--- src/rtl/tcam_reg_write_decoder.sv ---
// Receiver for the TCAM configuration register bus. Register writes collect a
// key, a don't-care mask and an action into shadow registers; a GO write to the
// command register snapshots them into the entry outputs and hands the entry to
// the TCAM core, holding off further GO writes until the core reports done.
module tcam_reg_write_decoder #(
   parameter int LOOK_UP_DATA_WIDTH = 144,
   parameter int ACTION_WIDTH       = 24,
   parameter int REG_ADDR_BUS_WIDTH = 8,
   parameter int REG_DATA_BUS_WIDTH = 16
) (
   input  logic                          clk,
   input  logic                          rst,
   input  logic                          i_reg_bus_we,
   input  logic [REG_ADDR_BUS_WIDTH-1:0] i_reg_bus_we_addr,
   input  logic [REG_DATA_BUS_WIDTH-1:0] i_reg_bus_we_din,
   input  logic                          i_reg_bus_we_din_v,
   output logic                          o_tcam_busy,
   output logic                          o_entry_valid,
   input  logic                          i_entry_ready,
   output logic [2:0]                    o_entry_cmd,
   output logic [LOOK_UP_DATA_WIDTH-1:0] o_entry_key,
   output logic [LOOK_UP_DATA_WIDTH-1:0] o_entry_mask,
   output logic [ACTION_WIDTH-1:0]       o_entry_action,
   input  logic                          i_tcam_done,
   output logic                          o_write_done,
   output logic                          o_err_drop
);

   localparam int LW = LOOK_UP_DATA_WIDTH;
   localparam int ACW = ACTION_WIDTH;
   localparam int AW = REG_ADDR_BUS_WIDTH;
   localparam int DW = REG_DATA_BUS_WIDTH;
   localparam int KEY_WORDS = (LW + DW - 1) / DW;
   localparam int ACT_WORDS = (ACW + DW - 1) / DW;

   localparam logic [AW-1:0] KEY_BASE  = AW'('h00);
   localparam logic [AW-1:0] MASK_BASE = AW'('h10);
   localparam logic [AW-1:0] ACT_BASE  = AW'('h20);
   localparam logic [AW-1:0] CMD_ADDR  = AW'('h30);

   typedef enum logic [1:0] {IDLE, ISSUE, WAIT} state_t;

   // True when addr falls in the word window [base, base+cnt).
   function automatic logic in_range(input logic [AW-1:0] addr,
                                     input logic [AW-1:0] base,
                                     input logic [AW-1:0] cnt);
      return (addr >= base) && ((addr - base) < cnt);
   endfunction

   state_t          state, state_nxt;
   logic            complete;
   logic            wr_acc, key_sel, mask_sel, act_sel, go_wr, issue, drop;
   logic [AW-1:0]   key_off, mask_off, act_off;
   logic [LW-1:0]   key_sh, mask_sh;
   logic [ACW-1:0]  act_sh;
   logic [LW-1:0]   key_wmask, key_wdata, mask_wmask, mask_wdata;
   logic [ACW-1:0]  act_wmask, act_wdata;

   assign wr_acc   = i_reg_bus_we & i_reg_bus_we_din_v;
   assign key_sel  = wr_acc & in_range(i_reg_bus_we_addr, KEY_BASE, AW'(KEY_WORDS));
   assign mask_sel = wr_acc & in_range(i_reg_bus_we_addr, MASK_BASE, AW'(KEY_WORDS));
   assign act_sel  = wr_acc & in_range(i_reg_bus_we_addr, ACT_BASE, AW'(ACT_WORDS));
   assign go_wr    = wr_acc & (i_reg_bus_we_addr == CMD_ADDR) & i_reg_bus_we_din[DW-1];
   assign issue    = go_wr & (state == IDLE);
   assign drop     = go_wr & (state != IDLE);

   assign key_off  = i_reg_bus_we_addr - KEY_BASE;
   assign mask_off = i_reg_bus_we_addr - MASK_BASE;
   assign act_off  = i_reg_bus_we_addr - ACT_BASE;

   // Word lane enables and positioned data; bits shifted past the register
   // width fall off, which trims the partial top word for free.
   assign key_wmask  = LW'({DW{1'b1}}) << (32'(key_off) * DW);
   assign key_wdata  = LW'(i_reg_bus_we_din) << (32'(key_off) * DW);
   assign mask_wmask = LW'({DW{1'b1}}) << (32'(mask_off) * DW);
   assign mask_wdata = LW'(i_reg_bus_we_din) << (32'(mask_off) * DW);
   assign act_wmask  = ACW'({DW{1'b1}}) << (32'(act_off) * DW);
   assign act_wdata  = ACW'(i_reg_bus_we_din) << (32'(act_off) * DW);

   // Shadow registers: always writable, also while an entry is in flight.
   always_ff @(posedge clk or posedge rst) begin
      if (rst) begin
         key_sh  <= '0;
         mask_sh <= '0;
         act_sh  <= '0;
      end else begin
         if (key_sel)  key_sh  <= (key_sh & ~key_wmask) | (key_wdata & key_wmask);
         if (mask_sel) mask_sh <= (mask_sh & ~mask_wmask) | (mask_wdata & mask_wmask);
         if (act_sel)  act_sh  <= (act_sh & ~act_wmask) | (act_wdata & act_wmask);
      end
   end

   // Next-state logic; done together with the ready handshake skips WAIT.
   always_comb begin
      state_nxt = state;
      complete  = 1'b0;
      case (state)
         IDLE:  if (go_wr) state_nxt = ISSUE;
         ISSUE: begin
            if (i_entry_ready) begin
               if (i_tcam_done) begin
                  state_nxt = IDLE;
                  complete  = 1'b1;
               end else begin
                  state_nxt = WAIT;
               end
            end
         end
         WAIT: begin
            if (i_tcam_done) begin
               state_nxt = IDLE;
               complete  = 1'b1;
            end
         end
         default: state_nxt = IDLE;
      endcase
   end

   // State and registered status. Busy rises with the issue and stays up for
   // the done-pulse cycle, so it falls one cycle after o_write_done.
   always_ff @(posedge clk or posedge rst) begin
      if (rst) begin
         state         <= IDLE;
         o_entry_valid <= 1'b0;
         o_tcam_busy   <= 1'b0;
         o_write_done  <= 1'b0;
         o_err_drop    <= 1'b0;
      end else begin
         state         <= state_nxt;
         o_entry_valid <= (state_nxt == ISSUE);
         o_tcam_busy   <= (state != IDLE) | (state_nxt != IDLE);
         o_write_done  <= complete;
         if (drop) o_err_drop <= 1'b1;
      end
   end

   // Entry snapshot, taken only on an accepted GO so it is frozen while busy.
   always_ff @(posedge clk or posedge rst) begin
      if (rst) begin
         o_entry_cmd    <= '0;
         o_entry_key    <= '0;
         o_entry_mask   <= '0;
         o_entry_action <= '0;
      end else if (issue) begin
         o_entry_cmd    <= i_reg_bus_we_din[2:0];
         o_entry_key    <= key_sh;
         o_entry_mask   <= mask_sh;
         o_entry_action <= act_sh;
      end
   end

endmodule

--- config.mk ---
export PLATFORM = asap7
export DESIGN_NAME = tcam_reg_write_decoder
export DESIGN_NICKNAME = d
export VERILOG_FILES = /design/src/rtl/tcam_reg_write_decoder.sv
export SDC_FILE = /design/constraint.sdc
export NUM_CORES = 1
export LEC_CHECK = 0
export ABC_AREA = 1
export BUFFER_PORTS_ARGS = -buffer_cell BUFx3_ASAP7_75t_R
export CORE_UTILIZATION = 61
export CORNER = BC
export CTS_BUF_LIST = BUFx16f_ASAP7_75t_R
export CTS_CLUSTER_DIAMETER = 8
export DETAILED_ROUTE_END_ITERATION = 12
export PLACE_DENSITY = 0.87
export REMOVE_ABC_BUFFERS = 1
export SYNTH_ARGS = -nofsm -noshare
export SYNTH_HDL_FRONTEND = slang
export SYNTH_SLANG_ARGS = --single-unit
--- constraint.sdc ---
# times in ps, capacitances in fF
create_clock -name clk -period 1891 [get_ports clk]
set_clock_uncertainty 10 [all_clocks]
set_input_delay 189.1 -clock clk [delete_from_list [all_inputs] [get_ports clk]]
set_output_delay 189.1 -clock clk [all_outputs]
set_load 1 [all_outputs]
* Word level (Yosys, flattened, before mapping) *
Index checks and enable logic that the tools add are counted.

cells by class
  add/subtract/negate cells = 2
  reductions and logical operators = 5
  bitwise logic cells = 21
  magnitude comparators = 5
  mux-type cells = 8
  shift operators = 6
  equality and inequality tests = 4

operator list
  operator                                                     count
  AND 144 bit                                                  4
  inverter 144 bit                                             2
  bitwise OR 144 bit                                           2
  << shifter 16 x 12 -> 144 bit                                2
  << shifter 16 x 12 -> 144 bit (first input constant)         2
  AND 24 bit                                                   2
  inverter 24 bit                                              1
  bitwise OR 24 bit                                            1
  << shifter 16 x 12 -> 24 bit                                 1
  << shifter 16 x 12 -> 24 bit (first input constant)          1
  less-than comparator 8 x 4 -> 1 bit (second input constant)  2
  AND 1 bit                                                    8
  == test 8 x 6 -> 1 bit (second input constant)               1
  >= comparator 8 x 5 -> 1 bit (second input constant)         1
  >= comparator 8 x 6 -> 1 bit (second input constant)         1
  less-than comparator 8 x 2 -> 1 bit (second input constant)  1
  2-to-1 mux 2 bit                                             4
  subtractor 8 x 5 -> 8 bit (second input constant)            1
  subtractor 8 x 6 -> 8 bit (second input constant)            1
  one-hot mux 2 bit (3 select lines)                           1
  == test 2 x 1 -> 1 bit (second input constant)               2
  nonzero test 2 bit                                           2
  == test 2 bit (second input constant)                        1
  logical AND 1 bit                                            2
  other kinds (4)                                              5

word-level totals
  flip-flop bits (word level) = 633
  word-level logic and storage cells = 63
  output and inout bits = 319
  input port bits = 30

* Depth between registers and ports, before layout *
Gate-level depths: netlist of the first run.

  depth in word-level cells = 7
  mapped depth = 10

* Worst setup path before layout of the first run *
OpenSTA, ideal clock, no wires.

  path type = input -> register
  start = input i_reg_bus_we_addr[5]
  end = register mask_sh[128]
  setup time = 15.0 ps
  arrival = 354.4 ps
  stages on the path = 8
  required time = 1866.0 ps
  path buffers = 2
  path slack = 1511.6 ps
  cells stage by stage = BUFx2 -> XOR2x2 -> NAND2x2 -> NOR2x2 -> INVx3 -> BUFx6f -> OAI21x1 -> NAND2x1

on the way
  longest elaborated chain between the ends = 5
  elaborated cells between the ends (all ways) = 11

ends and longest elaborated chain
  what                           RTL line  source
  start, declared                14        input logic [REG_ADDR_BUS_WIDTH-1:0] i_reg_bus_we_addr,
  subtractor 8 x 5 -> 8 bit      47, 68
  << shifter 16 x 12 -> 144 bit  75        assign mask_wmask = LW'({DW{1'b1}}) << (32'(mask_off) * DW);
  inverter 144 bit               88        if (mask_sel) mask_sh <= (mask_sh & ~mask_wmask) | (mask_wdata & mask_wmask);
  AND 144 bit                    88
  bitwise OR 144 bit             88
  end signal, assigned           88
  end, declared                  54        logic [LW-1:0] key_sh, mask_sh;

Several ways; a longest one is shown, not always the timed one.
A chain may end at the register's enable or synchronous reset.

* Worst setup path after layout of the first run *
  start = input i_reg_bus_we_addr[7]
  end = register key_sh[53]

on the way
  longest elaborated chain between the ends = 4
  elaborated cells between the ends (all ways) = 8

ends and longest elaborated chain
  what                           RTL line  source
  << shifter 16 x 12 -> 144 bit  73        assign key_wmask = LW'({DW{1'b1}}) << (32'(key_off) * DW);
  inverter 144 bit               87        if (key_sel) key_sh <= (key_sh & ~key_wmask) | (key_wdata & key_wmask);
  AND 144 bit                    87
  bitwise OR 144 bit             87
  end signal, assigned           87
  end, declared                  54

Several ways; a longest one is shown, not always the timed one.

==> summary.md, run 1 <==
| Metric | Value |
|---|---|
| Least-Margin Pin Slew | `333 ps` |
| Tcrit/Tclk final | `32.6%` |
| Initial DRT Pass Iterations | `6` |
| Post-DP HPWL | `7.16 mm` |
| Clk pwr share | `58.2%` |
| RSZ-0062 raised after global routing | `no` |
| CTS tree | `done` |
| Vias in the first global route | `30335` |
| CTS Buf Count | `43` |
| Crit path launch type | `input pin` |
| Switching power | `266 uW` |
| Hold-fix buffers, CTS | `0` |
| Max Fclk | `1620 MHz` |
| Pleak | `between 200 and 300 nW` |
| Layout area overhead | `13.4%` |
| Slew margin rel. | `-4.15%` |
| Global route overflow | `0` |
| Port Buffers | `roughly 350` |
| Fill count | `between 4000 and 5000` |
| Slew Viols, Final | `41` |
| Switch share | `roughly 34%` |
| Period minus WS final | `617 ps` |
| Combinational power share | `6.4%` |
| Most common cell after layout, fill and taps aside | `INVx1` |
| Cell Chain, Critical Path | `BUFx3, NOR2x2, NAND2x1, NOR3x2, INVx3, BUFx3, OAI21x1, NAND2x1` |
| Io pins | `349` |
| Nets@finish | `4371` |
| Routed WL | `11.1 mm` |
| Status | `finished with violations` |
| Seq/Total Area, Yosys | `45.5%` |
| First-pass GRT wire length | `17.0 mm` |
| Yosys warns | `1` |
| Total power | `782 uW` |
| CTS H-tree lvls | `2` |
| Failing checks | `slew limit` |
| Post-CTS setup buffers | `0` |
| Final hold violations | `0` |
| Setup WS pre-CTS | `1254 ps` |
| Drt wl/cell | `2.38 um` |
| Num rows | `approximately 110` |
| Die Y | `31.4 um` |
| Placeable Area | `855 um^2` |
| Via count | `33626` |
| Clk slew on worst S/H paths | `23 ps` |
| Power Density | `1310 nW/um^2` |
| Proportion of layout cells with a drive suffix above 1 | `11.8%` |
| DRT antenna net count | `0` |
| Synth Register Bits | `about 630` |
| Initial DRC Count | `786` |
| Crit end category | `register` |
| N_diodes | `0` |
| Full die area | `985 um^2` |
| Root Driver | `BUFx16f` |
| Pint | `516 uW` |
| Max cap viols | `0` |
| CP max stage delay | `120 ps` |
| Worst skew pair latency | `between 60 and 70 ps` |
| Crit-path max FO | `63` |
| RD Place Congestion | `0.558` |
| Commonest cells after routing, fill and taps aside | `INVx1 (670), NAND2x1 (634), DFFASRHQNx1 (632), TIEHIx1 (632), OAI21x1 (627)` |
| Syn_area_per_cell | `approximately 0.15 um^2` |
| Yosys cell types | `30` |
| Setup ws final | `1274 ps` |
| Total track usage | `13.4%` |
| Worst path required time | `1925 ps` |
| VDD IR-drop max | `1.01 mV` |
| CP arrival | `approximately 650 ps` |
| Critical path type | `in -> reg` |
| Sequential power share | `a little over a third` |
| Largest net degree at the start of global routing | `110` |
| Initial Util | `61.6%` |
| Post-synth design cell area | `~530 um^2` |
| Hold Crit Class | `reg -> reg` |
| DRC errors left | `0` |
| Syn Inst Count | `3558` |
| CP max-delay cell | `INVx3` |
| CTS Buffer Depth | `3` |
| Die width | `around 31 um` |
| Drt via density | `7.24` |
| Final-report setup violation count | `0` |
| # resized after CTS | `0` |
| Hold_ws | `roughly 35 ps` |
| TritonCTS Sinks | `632` |
## routing by layer
layer / vias up / routed length (um) / GRT usage [%]
M7: - / 0 / 0
M6: 0 / 3 / 0
M5: 4 / 235 / 1.85
M4: 289 / 1590 / 3.45
M3: 2440 / 5750 / 28.5
M2: 18971 / 3480 / 31.5
M1: 11922 / - / -
## final timing paths
kind / startpoint / to / slack, ps / depth (start not counted)
max in group asynchronous: rst / o_entry_mask[34] / 1459 / 5
min in group asynchronous: rst / o_write_done / 144 / 2
min reg2reg: mask_sh[31] / o_entry_mask[31] / 35 / 3
max reg2reg: state[0] / o_entry_action[2] / 1467 / 6
max: i_reg_bus_we_addr[7] / key_sh[53] / 1274 / 8
min: mask_sh[31] / o_entry_mask[31] / 35 / 3
## cell usage after synthesis, drive strengths merged
master / number / share of area, %
AND2: 3 / 0.050
AND3: 6 / 0.10
AO21: 10 / 0.17
AOI21: 10 / 0.22
BUF: 277 / 4.2
DFFASRHQN: 632 / 45
INV: 680 / 5.7
NAND2: 639 / 11
NAND3: 582 / 18
NOR2: 70 / 1.3
NOR3: 6 / 0.21
OAI21: 627 / 14
OAI22: 1 / 0.028
OR2: 10 / 0.17
OR3: 1 / 0.017
TIEHI: 1 / 0.0083
XNOR2: 1 / 0.030
XOR2: 2 / 0.061
## cell type report
cell class,count,area [um^2],share of cell area [%]
well taps,271,7.90,1.32
inverters,680,30.0,5.02
tie cells,632,27.6,4.63
repair buffers,384,35.6,5.95
multi-input cells,1968,236,39.5
clock inverters,34,6.49,1.09
clock buffers,45,14.4,2.42
flip-flops and latches,632,240,40.1
## flip-flops by register name (all words and copies together) (netlist names)
name and flops:
key_sh 144, mask_sh 144, o_entry_key 144, o_entry_mask 144
act_sh 24, o_entry_action 24, o_entry_cmd 3, state 2
o_err_drop 1, o_tcam_busy 1, o_write_done 1
## metrics by stage
step	util, %	setup TNS (ps)	instance area [um^2]	instances
4_1_cts	69.7	0	596	4642
3_5_place_dp	67.3	0	575	4563
2_1_floorplan	-	-578382	532	3912
5_1_grt	69.9	0	597	4646
6_report	69.9	0	597	4646
3_3_place_gp	67.3	0	575	4563
## critical path, delay by kind of cell
kind | cells | cell delay [ps]
compound gates | 1 | 17
buf+inv | 3 | 201
simple gates | 4 | 141
## power groups by stage
stage | logic (mW) | registers [mW] | clock network [mW]
floorplan | 0.0331 | 0.285 | 0
global placement | 0.0490 | 0.284 | 0
detailed placement | 0.0491 | 0.284 | 0
CTS | 0.0492 | 0.277 | 0.455
global route | 0.0527 | 0.277 | 0.470
finish | 0.0500 | 0.277 | 0.455
## cell families (layout without fill, tap and decap cells)
logic type                Yosys count  in the layout  share of synthesized area [%]
and+or+nand+nor                  1317           1317                           30.3
AOI/OAI and AO/OA                 648            648                           14.3
other                               1            632                        0.00830
xor gates and xnor gates            3              3                         0.0913
buffers and inverters             957           1143                           9.85
DFF                               632            632                           45.5
Power figures use the tool's default switching activity.
==> run 2: changes to the inputs <==
- ABC_AREA: 1 -> 0
- CORE_UTILIZATION: 61 -> 59
- PLACE_DENSITY: 0.87 -> 0.86
- clock period: 1891 -> 590 ps (I/O delays scaled with it)
==> run 2 against run 1 <==
Compared with the run above:
- utilization fell by 0.96 points
- setup slack got worse by 1100 ps
- critical endpoint is now o_entry_key[92]
- clock power rose to 2.7 times the previous value
- the run now ends clean
- register-to-register slack got worse by 1200 ps
- largest cell class unchanged
==> summary.md, run 2 <==
| Metric | Value |
|---|---|
| Status | `complete, no violations (was finished with violations)` |
| Post-DP HPWL | `6.14 mm (was 7.16 mm)` |
| Period minus WS final | `432 ps` |
| Final hold violations | `0 (unchanged)` |
| Power Density | `5230 nW/um^2 (was 1310 nW/um^2)` |
| Syn Inst Count | `2894 (was 3558)` |
| Main combinational cell family by area after synthesis | `compound AO/OA/AOI/OAI gates (was simple AND/OR/NAND/NOR gates)` |
| Vias in the first global route | `25872 (was 30335)` |
| Critical path type | `in -> reg (unchanged)` |
| Pint | `1.73 mW (was 516 uW)` |
| Setup ws final | `158 ps (was 1274 ps)` |
| Die Y | `28.8 um (was 31.4 um)` |
| CP arrival | `475 ps (was 651 ps)` |
| Die width | `28.8 um (was 31.4 um)` |
| Switch share | `31.9% (was 34.0%)` |
| Drt wl/cell | `2.52 um (was 2.38 um)` |
| Crit end category | `register (unchanged)` |
| Worst Hold Path EP | `state[0] (was o_entry_mask[31])` |
| Layout area overhead | `15.4% (was 13.4%)` |
| Yosys cell types | `29 (was 30)` |
| Most common flop cell mapped by yosys | `DFFASRHQNx1 (unchanged)` |
| Nets@finish | `3712 (was 4371)` |
| TritonCTS Sinks | `632 (unchanged)` |
| Slew Viols, Final | `0 (was 41)` |
| Post-synth top cells | `INVx1 (641), DFFASRHQNx1 (632), OA21x2 (610) (was INVx1 (671), NAND2x1 (636), DFFASRHQNx1 (632))` |
| Num rows | `98 (was 108)` |
| R2R depth | `5 (was 6)` |
| Post-synth design cell area | `422 um^2 (was 527 um^2)` |
| Synth top area cells | `DFFASRHQNx1 (57%), OA21x2 (15%), OR4x1 (7.8%) (was DFFASRHQNx1 (45%), NAND3x1 (18%), OAI21x1 (14%))` |
| Proportion of layout cells with a drive suffix above 1 | `29.2% (was 11.8%)` |
| Final-report setup violation count | `0 (unchanged)` |
| DRT antenna net count | `0 (unchanged)` |
| Hold path cells | `3 (unchanged)` |
| Port Buffers | `348 (unchanged)` |
| Synth area leader | `DFFASRHQNx1 (unchanged)` |
| Total power | `2.55 mW (was 782 uW)` |
| M3 usage | `27.9% (was 28.5%)` |
| Max Fclk | `2320 MHz` |
| Post-synthesis compound-gate area fraction | `18.3% (was 14.3%)` |
| Crit path launch type | `input pin (unchanged)` |
| CP max-delay cell | `NOR3x2 (was INVx3)` |
| Max cap viols | `0 (unchanged)` |
| Routed WL | `9.98 mm (was 11.1 mm)` |
| Adder-cell share of the synthesized area | `0% (unchanged)` |
| Placeable Area | `707 um^2 (was 855 um^2)` |
| Register area | `240 um^2 (unchanged)` |
| CTS H-tree lvls | `2 (unchanged)` |
| Reg-to-reg critical path endpoint | `o_entry_key[92] (was o_entry_action[2])` |
| Seq/Total Area, Yosys | `56.7% (was 45.5%)` |
| Global route overflow | `0 (unchanged)` |
| Clk pwr share | `48.2% (was 58.2%)` |
| Xor-xnor portion of the synthesized cell area | `0.0759% (was 0.0913%)` |
| Fill count | `3384 (was 4028)` |
| Synth Register Bits | `632 (unchanged)` |
| FFs w/ async S/R, synth | `100% (unchanged)` |
| RD Place Congestion | `0.563 (was 0.558)` |
| Slew margin rel. | `1.22% (was -4.15%)` |
| Sequential power share | `41.2% (was 35.4%)` |
| Hold Crit Class | `in -> reg (was reg -> reg)` |
| FF-to-FF Start | `state[0] (unchanged)` |
| Crit-path max FO | `91 (was 63)` |
| Area share of the largest cell type after synthesis | `56.7% (was 45.5%)` |
| Full die area | `827 um^2 (was 985 um^2)` |
| First-pass GRT wire length | `14.9 mm (was 17.0 mm)` |
| Most common cell after layout, fill and taps aside | `INVx1 (unchanged)` |
| Commonest cells after routing, fill and taps aside | `INVx1 (641), DFFASRHQNx1 (632), TIEHIx1 (632) (was INVx1 (670), NAND2x1 (634), DFFASRHQNx1 (632), TIEHIx1 (632), OAI21x1 (627))` |
| Worst skew pair latency | `63 ps (was 69 ps)` |
| Io pins | `349 (unchanged)` |
| Area of the multi-input gates | `134 um^2 (was 236 um^2)` |
| Yosys warns | `1 (unchanged)` |
| CTS tree | `done (unchanged)` |
| Initial DRT Pass Iterations | `6 (unchanged)` |
| GR Layer Usage M2 | `35.3% (was 31.5%)` |
| # resized after CTS | `0 (unchanged)` |
| Combinational power share | `10.6% (was 6.4%)` |
| Total track usage | `14.0% (was 13.4%)` |
| Cell Chain, Critical Path | `BUFx3, INVx1, OR3x4, NOR3x2, BUFx6f, BUFx16f, OA21x2 (was BUFx3, NOR2x2, NAND2x1, NOR3x2, INVx3, BUFx3, OAI21x1, NAND2x1)` |
| RSZ-0062 raised after global routing | `no (unchanged)` |
| Pleak | `259 nW (was 296 nW)` |
| Via count | `30150 (was 33626)` |
| Least-Margin Pin Slew | `316 ps (was 333 ps)` |
| Setup WS pre-CTS | `195 ps (was 1254 ps)` |
| Initial Util | `59.7% (was 61.6%)` |
| Syn_area_per_cell | `0.146 um^2 (was 0.148 um^2)` |
| Hold Startpoint | `i_entry_ready (was mask_sh[31])` |
| Reg2Reg Setup Slack | `249 ps (was 1467 ps)` |
| M4 Use GR | `4.05% (was 3.45%)` |
| Clk slew on worst S/H paths | `13 ps (was 23 ps)` |
| Initial DRC Count | `1132 (was 786)` |
| Worst path required time | `633 ps (was 1925 ps)` |
| Busiest grt layer | `M2 (unchanged)` |
| VDD IR-drop max | `3.84 mV (was 1.01 mV)` |
| Top-count cell post-synth | `INVx1 (unchanged)` |
| CTS Buf Count | `37 (was 43)` |
| CTS Buffer Depth | `3 (unchanged)` |
| DRC errors left | `0 (unchanged)` |
| N_diodes | `0 (unchanged)` |
| Switching power | `813 uW (was 266 uW)` |
| Post-synthesis simple-gate area fraction | `13.4% (was 30.3%)` |
| CP max stage delay | `48 ps (was 120 ps)` |
| Largest net degree at the start of global routing | `156 (was 110)` |
| Drt via density | `7.63 (was 7.24)` |
| Root Driver | `BUFx16f (unchanged)` |
| Tcrit/Tclk final | `between 70% and 80%` |
[run 2: cell types whose count changed in the layout (fill, tap and decap cells not counted), sizes merged, moves of 17 or more]
| cell | previous run | this run |
|---|---|---|
| NAND3 | 582 | 3 |
| OA21 | 0 | 610 |
| INV | 701 | 661 |
| AO21 | 10 | 170 |
| NOR2 | 70 | 13 |
| OAI21 | 627 | 1 |
| OR3 | 1 | 72 |
| OR4 | 0 | 324 |
| AND2 | 3 | 20 |
| NAND2 | 639 | 90 |
[run 2: stage by stage]
step / std cells / hold WS [ps] / setup TNS, ps / utilization [%] / area [um^2]
after floorplan: 3266 / 36.2 / -724601 / - / 430
after global placement: 3883 / 36.5 / 0 / 66.4 / 470
after detailed placement: 3883 / 37.3 / 0 / 66.4 / 470
after CTS: 3950 / 0.152 / 0 / 68.7 / 486
after global routing: 3954 / 2.07 / 0 / 68.9 / 487
final: 3954 / 5.64 / 0 / 68.9 / 487
[run 2: cell type report]
type                            count  area share [%]
Clock inverter                     28           0.856
Timing Repair Buffer              377            7.07
Inverter                          641            5.76
Sequential cell                   632            49.2
Tie cell                          632            5.67
Tap cell                          246            1.47
Multi-Input combinational cell   1361            27.6
Clock buffer                       37            2.44
[run 2: worst max-delay path by stage]
stage / start / endpoint / slack, ps / cells after the start
4_1_cts: i_reg_bus_we_addr[5] / o_entry_key[84] / 256 / 6
5_1_grt: i_reg_bus_we_addr[5] / o_entry_key[92] / 184 / 7
6_report: i_reg_bus_we_addr[5] / o_entry_key[92] / 158 / 7
3_5_place_dp: i_reg_bus_we_addr[5] / o_entry_mask[116] / 195 / 6
3_3_place_gp: i_reg_bus_we_addr[4] / o_entry_mask[10] / 216 / 6
2_1_floorplan: state[0] / o_entry_action[0] / -899 / 3
[run 2: cell families (layout without fill, tap and decap cells)]
family	count (synthesis)	after routing
flip-flops	632	632
buffers and inverters	900	1083
XOR/XNOR	2	2
other	1	632
AND/OR/NAND/NOR	576	576
AO/OA/AOI/OAI	783	783
[run 2: timing repair]
| action | CTS | global route |
|---|---|---|
| setup buffers | 0 | 0 |
| hold buffers | 2 | 0 |
| hold endpoints to repair | 2 | 0 |
[run 2: routing by layer]
| metal | wire, um | vias up |
|---|---|---|
| M1 | - | 10362 |
| M2 | 3000 | 16478 |
| M3 | 4870 | 3012 |
| M4 | 1860 | 296 |
| M5 | 233 | 2 |
| M6 | 6 | 0 |
| M7 | 0 | - |
[run 2: critical path: cells and delay by family]
family / cells / cell delay (ps)
buffers and inverters: 4 / 109
and+or+nand+nor: 2 / 86
AOI/OAI and AO/OA: 1 / 41
[run 2: power groups by stage]
stage	combinational [mW]	clock, mW	sequential [mW]
floorplan	0.179	0	1.09
global placement	0.264	0	1.07
detailed placement	0.266	0	1.07
CTS	0.267	1.22	1.05
global route	0.284	1.27	1.05
finish	0.271	1.23	1.05
==> run 3: changes to the inputs <==
- clock period: 590 -> 440 ps (I/O delays scaled with it)
==> run 3 against run 2 <==
Compared with the run above:
- the run now ends with slew limit unresolved
- first-iteration DRC count shrank 5.9%
- utilization grew 0.59 points
- die area is the same
- clock power grew 46%
- flip-flop and latch count is the same
- sequential power grew 34%
- largest power group unchanged
- critical path type is now reg -> reg
- clock-buffer cell count grew 4
- register-to-register slack lost 120 ps
- hold slack gained 0.49 ps
- critical endpoint is now o_entry_key[20]
==> summary.md, run 3 (synthesis gave the netlist of run 2 again) <==
| Metric | Value |
|---|---|
| First-pass GRT wire length | `15.2 mm (was 14.9 mm)` |
| CP max stage delay | `56 ps (was 48 ps)` |
| RD Place Congestion | `0.574 (was 0.563)` |
| Crit end category | `register (unchanged)` |
| Placeable Area | `707 um^2 (unchanged)` |
| R2R depth | `4 (was 5)` |
| Crit path launch type | `register (was input pin)` |
| Io pins | `349 (unchanged)` |
| Slew margin rel. | `-5.74% (was 1.22%)` |
| Hold Crit Class | `in -> reg (unchanged)` |
| Initial DRC Count | `1065 (was 1132)` |
| Status | `finished with violations (was complete, no violations)` |
| Final-report setup violation count | `0 (unchanged)` |
| Slew Viols, Final | `26 (was 0)` |
| M4 Use GR | `4.31% (was 4.05%)` |
| Layout area overhead | `16.4% (was 15.4%)` |
| Commonest cells after routing, fill and taps aside | `INVx1 (642), DFFASRHQNx1 (632), TIEHIx1 (632) (was INVx1 (641), DFFASRHQNx1 (632), TIEHIx1 (632))` |
| Post-DP Area | `472 um^2 (was 470 um^2)` |
| Fill count | `3411 (was 3384)` |
| Post-CTS setup buffers | `0 (unchanged)` |
| Failing checks | `slew limit` |
| FF-to-FF Start | `state[0] (unchanged)` |
| Least-Margin Pin Slew | `338 ps (was 316 ps)` |
| N_diodes | `0 (unchanged)` |
| Nets@finish | `3740 (was 3712)` |
| Drt wl/cell | `2.52 um (about the same)` |
| Hold path cells | `2 (was 3)` |
| CTS H-tree lvls | `2 (unchanged)` |
| Port Buffers | `348 (unchanged)` |
| Period minus WS final | `313 ps` |
| Largest net degree at the start of global routing | `113 (was 156)` |
| Cell Chain, Critical Path | `NAND2x2, NOR3x2, BUFx6f, OA21x2 (was BUFx3, INVx1, OR3x4, NOR3x2, BUFx6f, BUFx16f, OA21x2)` |
| DRT antenna net count | `0 (unchanged)` |
| Initial DRT Pass Iterations | `5 (was 6)` |
| CP arrival | `356 ps (was 475 ps)` |
| TritonCTS Sinks | `632 (unchanged)` |
| Proportion of layout cells with a drive suffix above 1 | `29.8% (was 29.2%)` |
| Post-DP HPWL | `6.34 mm (was 6.14 mm)` |
| Critical path type | `reg -> reg (was in -> reg)` |
| Final hold violations | `0 (unchanged)` |
| Reg-to-reg critical path endpoint | `o_entry_key[20] (was o_entry_key[92])` |
| Busiest grt layer | `M2 (unchanged)` |
| Worst Hold Path EP | `mask_sh[76] (was state[0])` |
| Total power | `3.57 mW (was 2.55 mW)` |
| Full die area | `827 um^2 (unchanged)` |
| CTS tree | `done (unchanged)` |
| Pleak | `262 nW (was 259 nW)` |
| Initial Util | `59.7% (unchanged)` |
| Final Cell Area | `492 um^2 (was 487 um^2)` |
| Global route overflow | `0 (unchanged)` |
| CP max-delay cell | `DFFASRHQNx1 (was NOR3x2)` |
| Setup ws final | `127 ps (was 158 ps)` |
| CTS Buffer Depth | `3 (unchanged)` |
| M3 usage | `28.2% (was 27.9%)` |
| Worst path required time | `484 ps (was 633 ps)` |
| Fin util | `69.5% (was 68.9%)` |
| Clk slew on worst S/H paths | `16 ps (was 13 ps)` |
| CTS Buf Count | `40 (was 37)` |
| Max Fclk | `around 3200 MHz` |
| Root Driver | `BUFx16f (unchanged)` |
| Power Density | `7250 nW/um^2 (was 5230 nW/um^2)` |
| VDD IR-drop max | `5.23 mV (was 3.84 mV)` |
| Hold Startpoint | `i_reg_bus_we_din[12] (was i_entry_ready)` |
| Vias in the first global route | `26371 (was 25872)` |
| Via count | `30351 (was 30150)` |
| Routed WL | `10.0 mm (was 9.98 mm)` |
| Tcrit/Tclk final | `71.0%` |
| Reg2Reg Setup Slack | `127 ps (was 249 ps)` |
| Worst skew pair latency | `62 ps (was 63 ps)` |
| RSZ-0062 raised after global routing | `no (unchanged)` |
| Setup WS pre-CTS | `122 ps (was 195 ps)` |
| Most common cell after layout, fill and taps aside | `INVx1 (unchanged)` |
| Max cap viols | `0 (unchanged)` |
| Die width | `28.8 um (unchanged)` |
| GR Layer Usage M2 | `36.1% (was 35.3%)` |
| Num rows | `98 (unchanged)` |
| DRC errors left | `0 (unchanged)` |
| Drt via density | `7.62 (was 7.63)` |
| Total track usage | `14.3% (was 14.0%)` |
| Hold_ws | `6.12 ps (was 5.64 ps)` |
| Die Y | `28.8 um (unchanged)` |
| Crit-path max FO | `76 (was 91)` |
run 3: worst max path at each step:
stage,cells past startpoint,to,startpoint
floorplan,3,o_entry_action[0],state[0]
global placement,6,o_entry_mask[72],i_reg_bus_we_addr[5]
detailed placement,6,o_entry_mask[74],i_reg_bus_we_addr[5]
CTS,4,o_entry_mask[74],state[0]
global route,4,o_entry_key[20],state[0]
finish,4,o_entry_key[20],state[0]
run 3: power breakdown:
part           leakage [nW]  switching [mW]  internal (mW)
Sequential             65.7          0.0212           1.38
Combinational           180           0.233          0.132
Clock                  16.1           0.886          0.907
run 3: area by class of cell:
cell class	instances	area, um^2	area share [%]
clock inverters	30	5.54	1.13
tie cells	632	27.6	5.62
well taps	246	7.17	1.46
inverters	641	28.1	5.71
repair buffers	402	36.0	7.33
clock buffers	41	13.2	2.68
flip-flops and latches	632	240	48.7
multi-input cells	1361	134	27.3
run 3: per-stage QoR:
stage / TNS [ps] / cells
2_1_floorplan: -857471 / 3266
3_3_place_gp: 0 / 3904
3_5_place_dp: 0 / 3904
4_1_cts: 0 / 3985
5_1_grt: 0 / 3985
6_report: 0 / 3985
run 3: repair_timing:
action / CTS / global route
endpoints found under the hold margin: 39 / 0
gates resized for setup: 0 / 0
hold buffers: 10 / 0
run 3: critical path: cells and delay by family (launching register included):
kind | cells | cell delay [ps]
AO/OA/AOI/OAI | 1 | 47
buffers and inverters | 1 | 30
flip-flops | 1 | 56
AND/OR/NAND/NOR | 2 | 75
run 3: per-layer routing:
layer | wire [um] | vias up | share of wire [%]
M3 | 4880 | 3079 | 49
M1 | - | 10421 | -
M4 | 1850 | 277 | 18
M5 | 236 | 12 | 2.3
M6 | 20 | 0 | 0.20
M7 | 0 | - | 0
M2 | 3060 | 16562 | 30
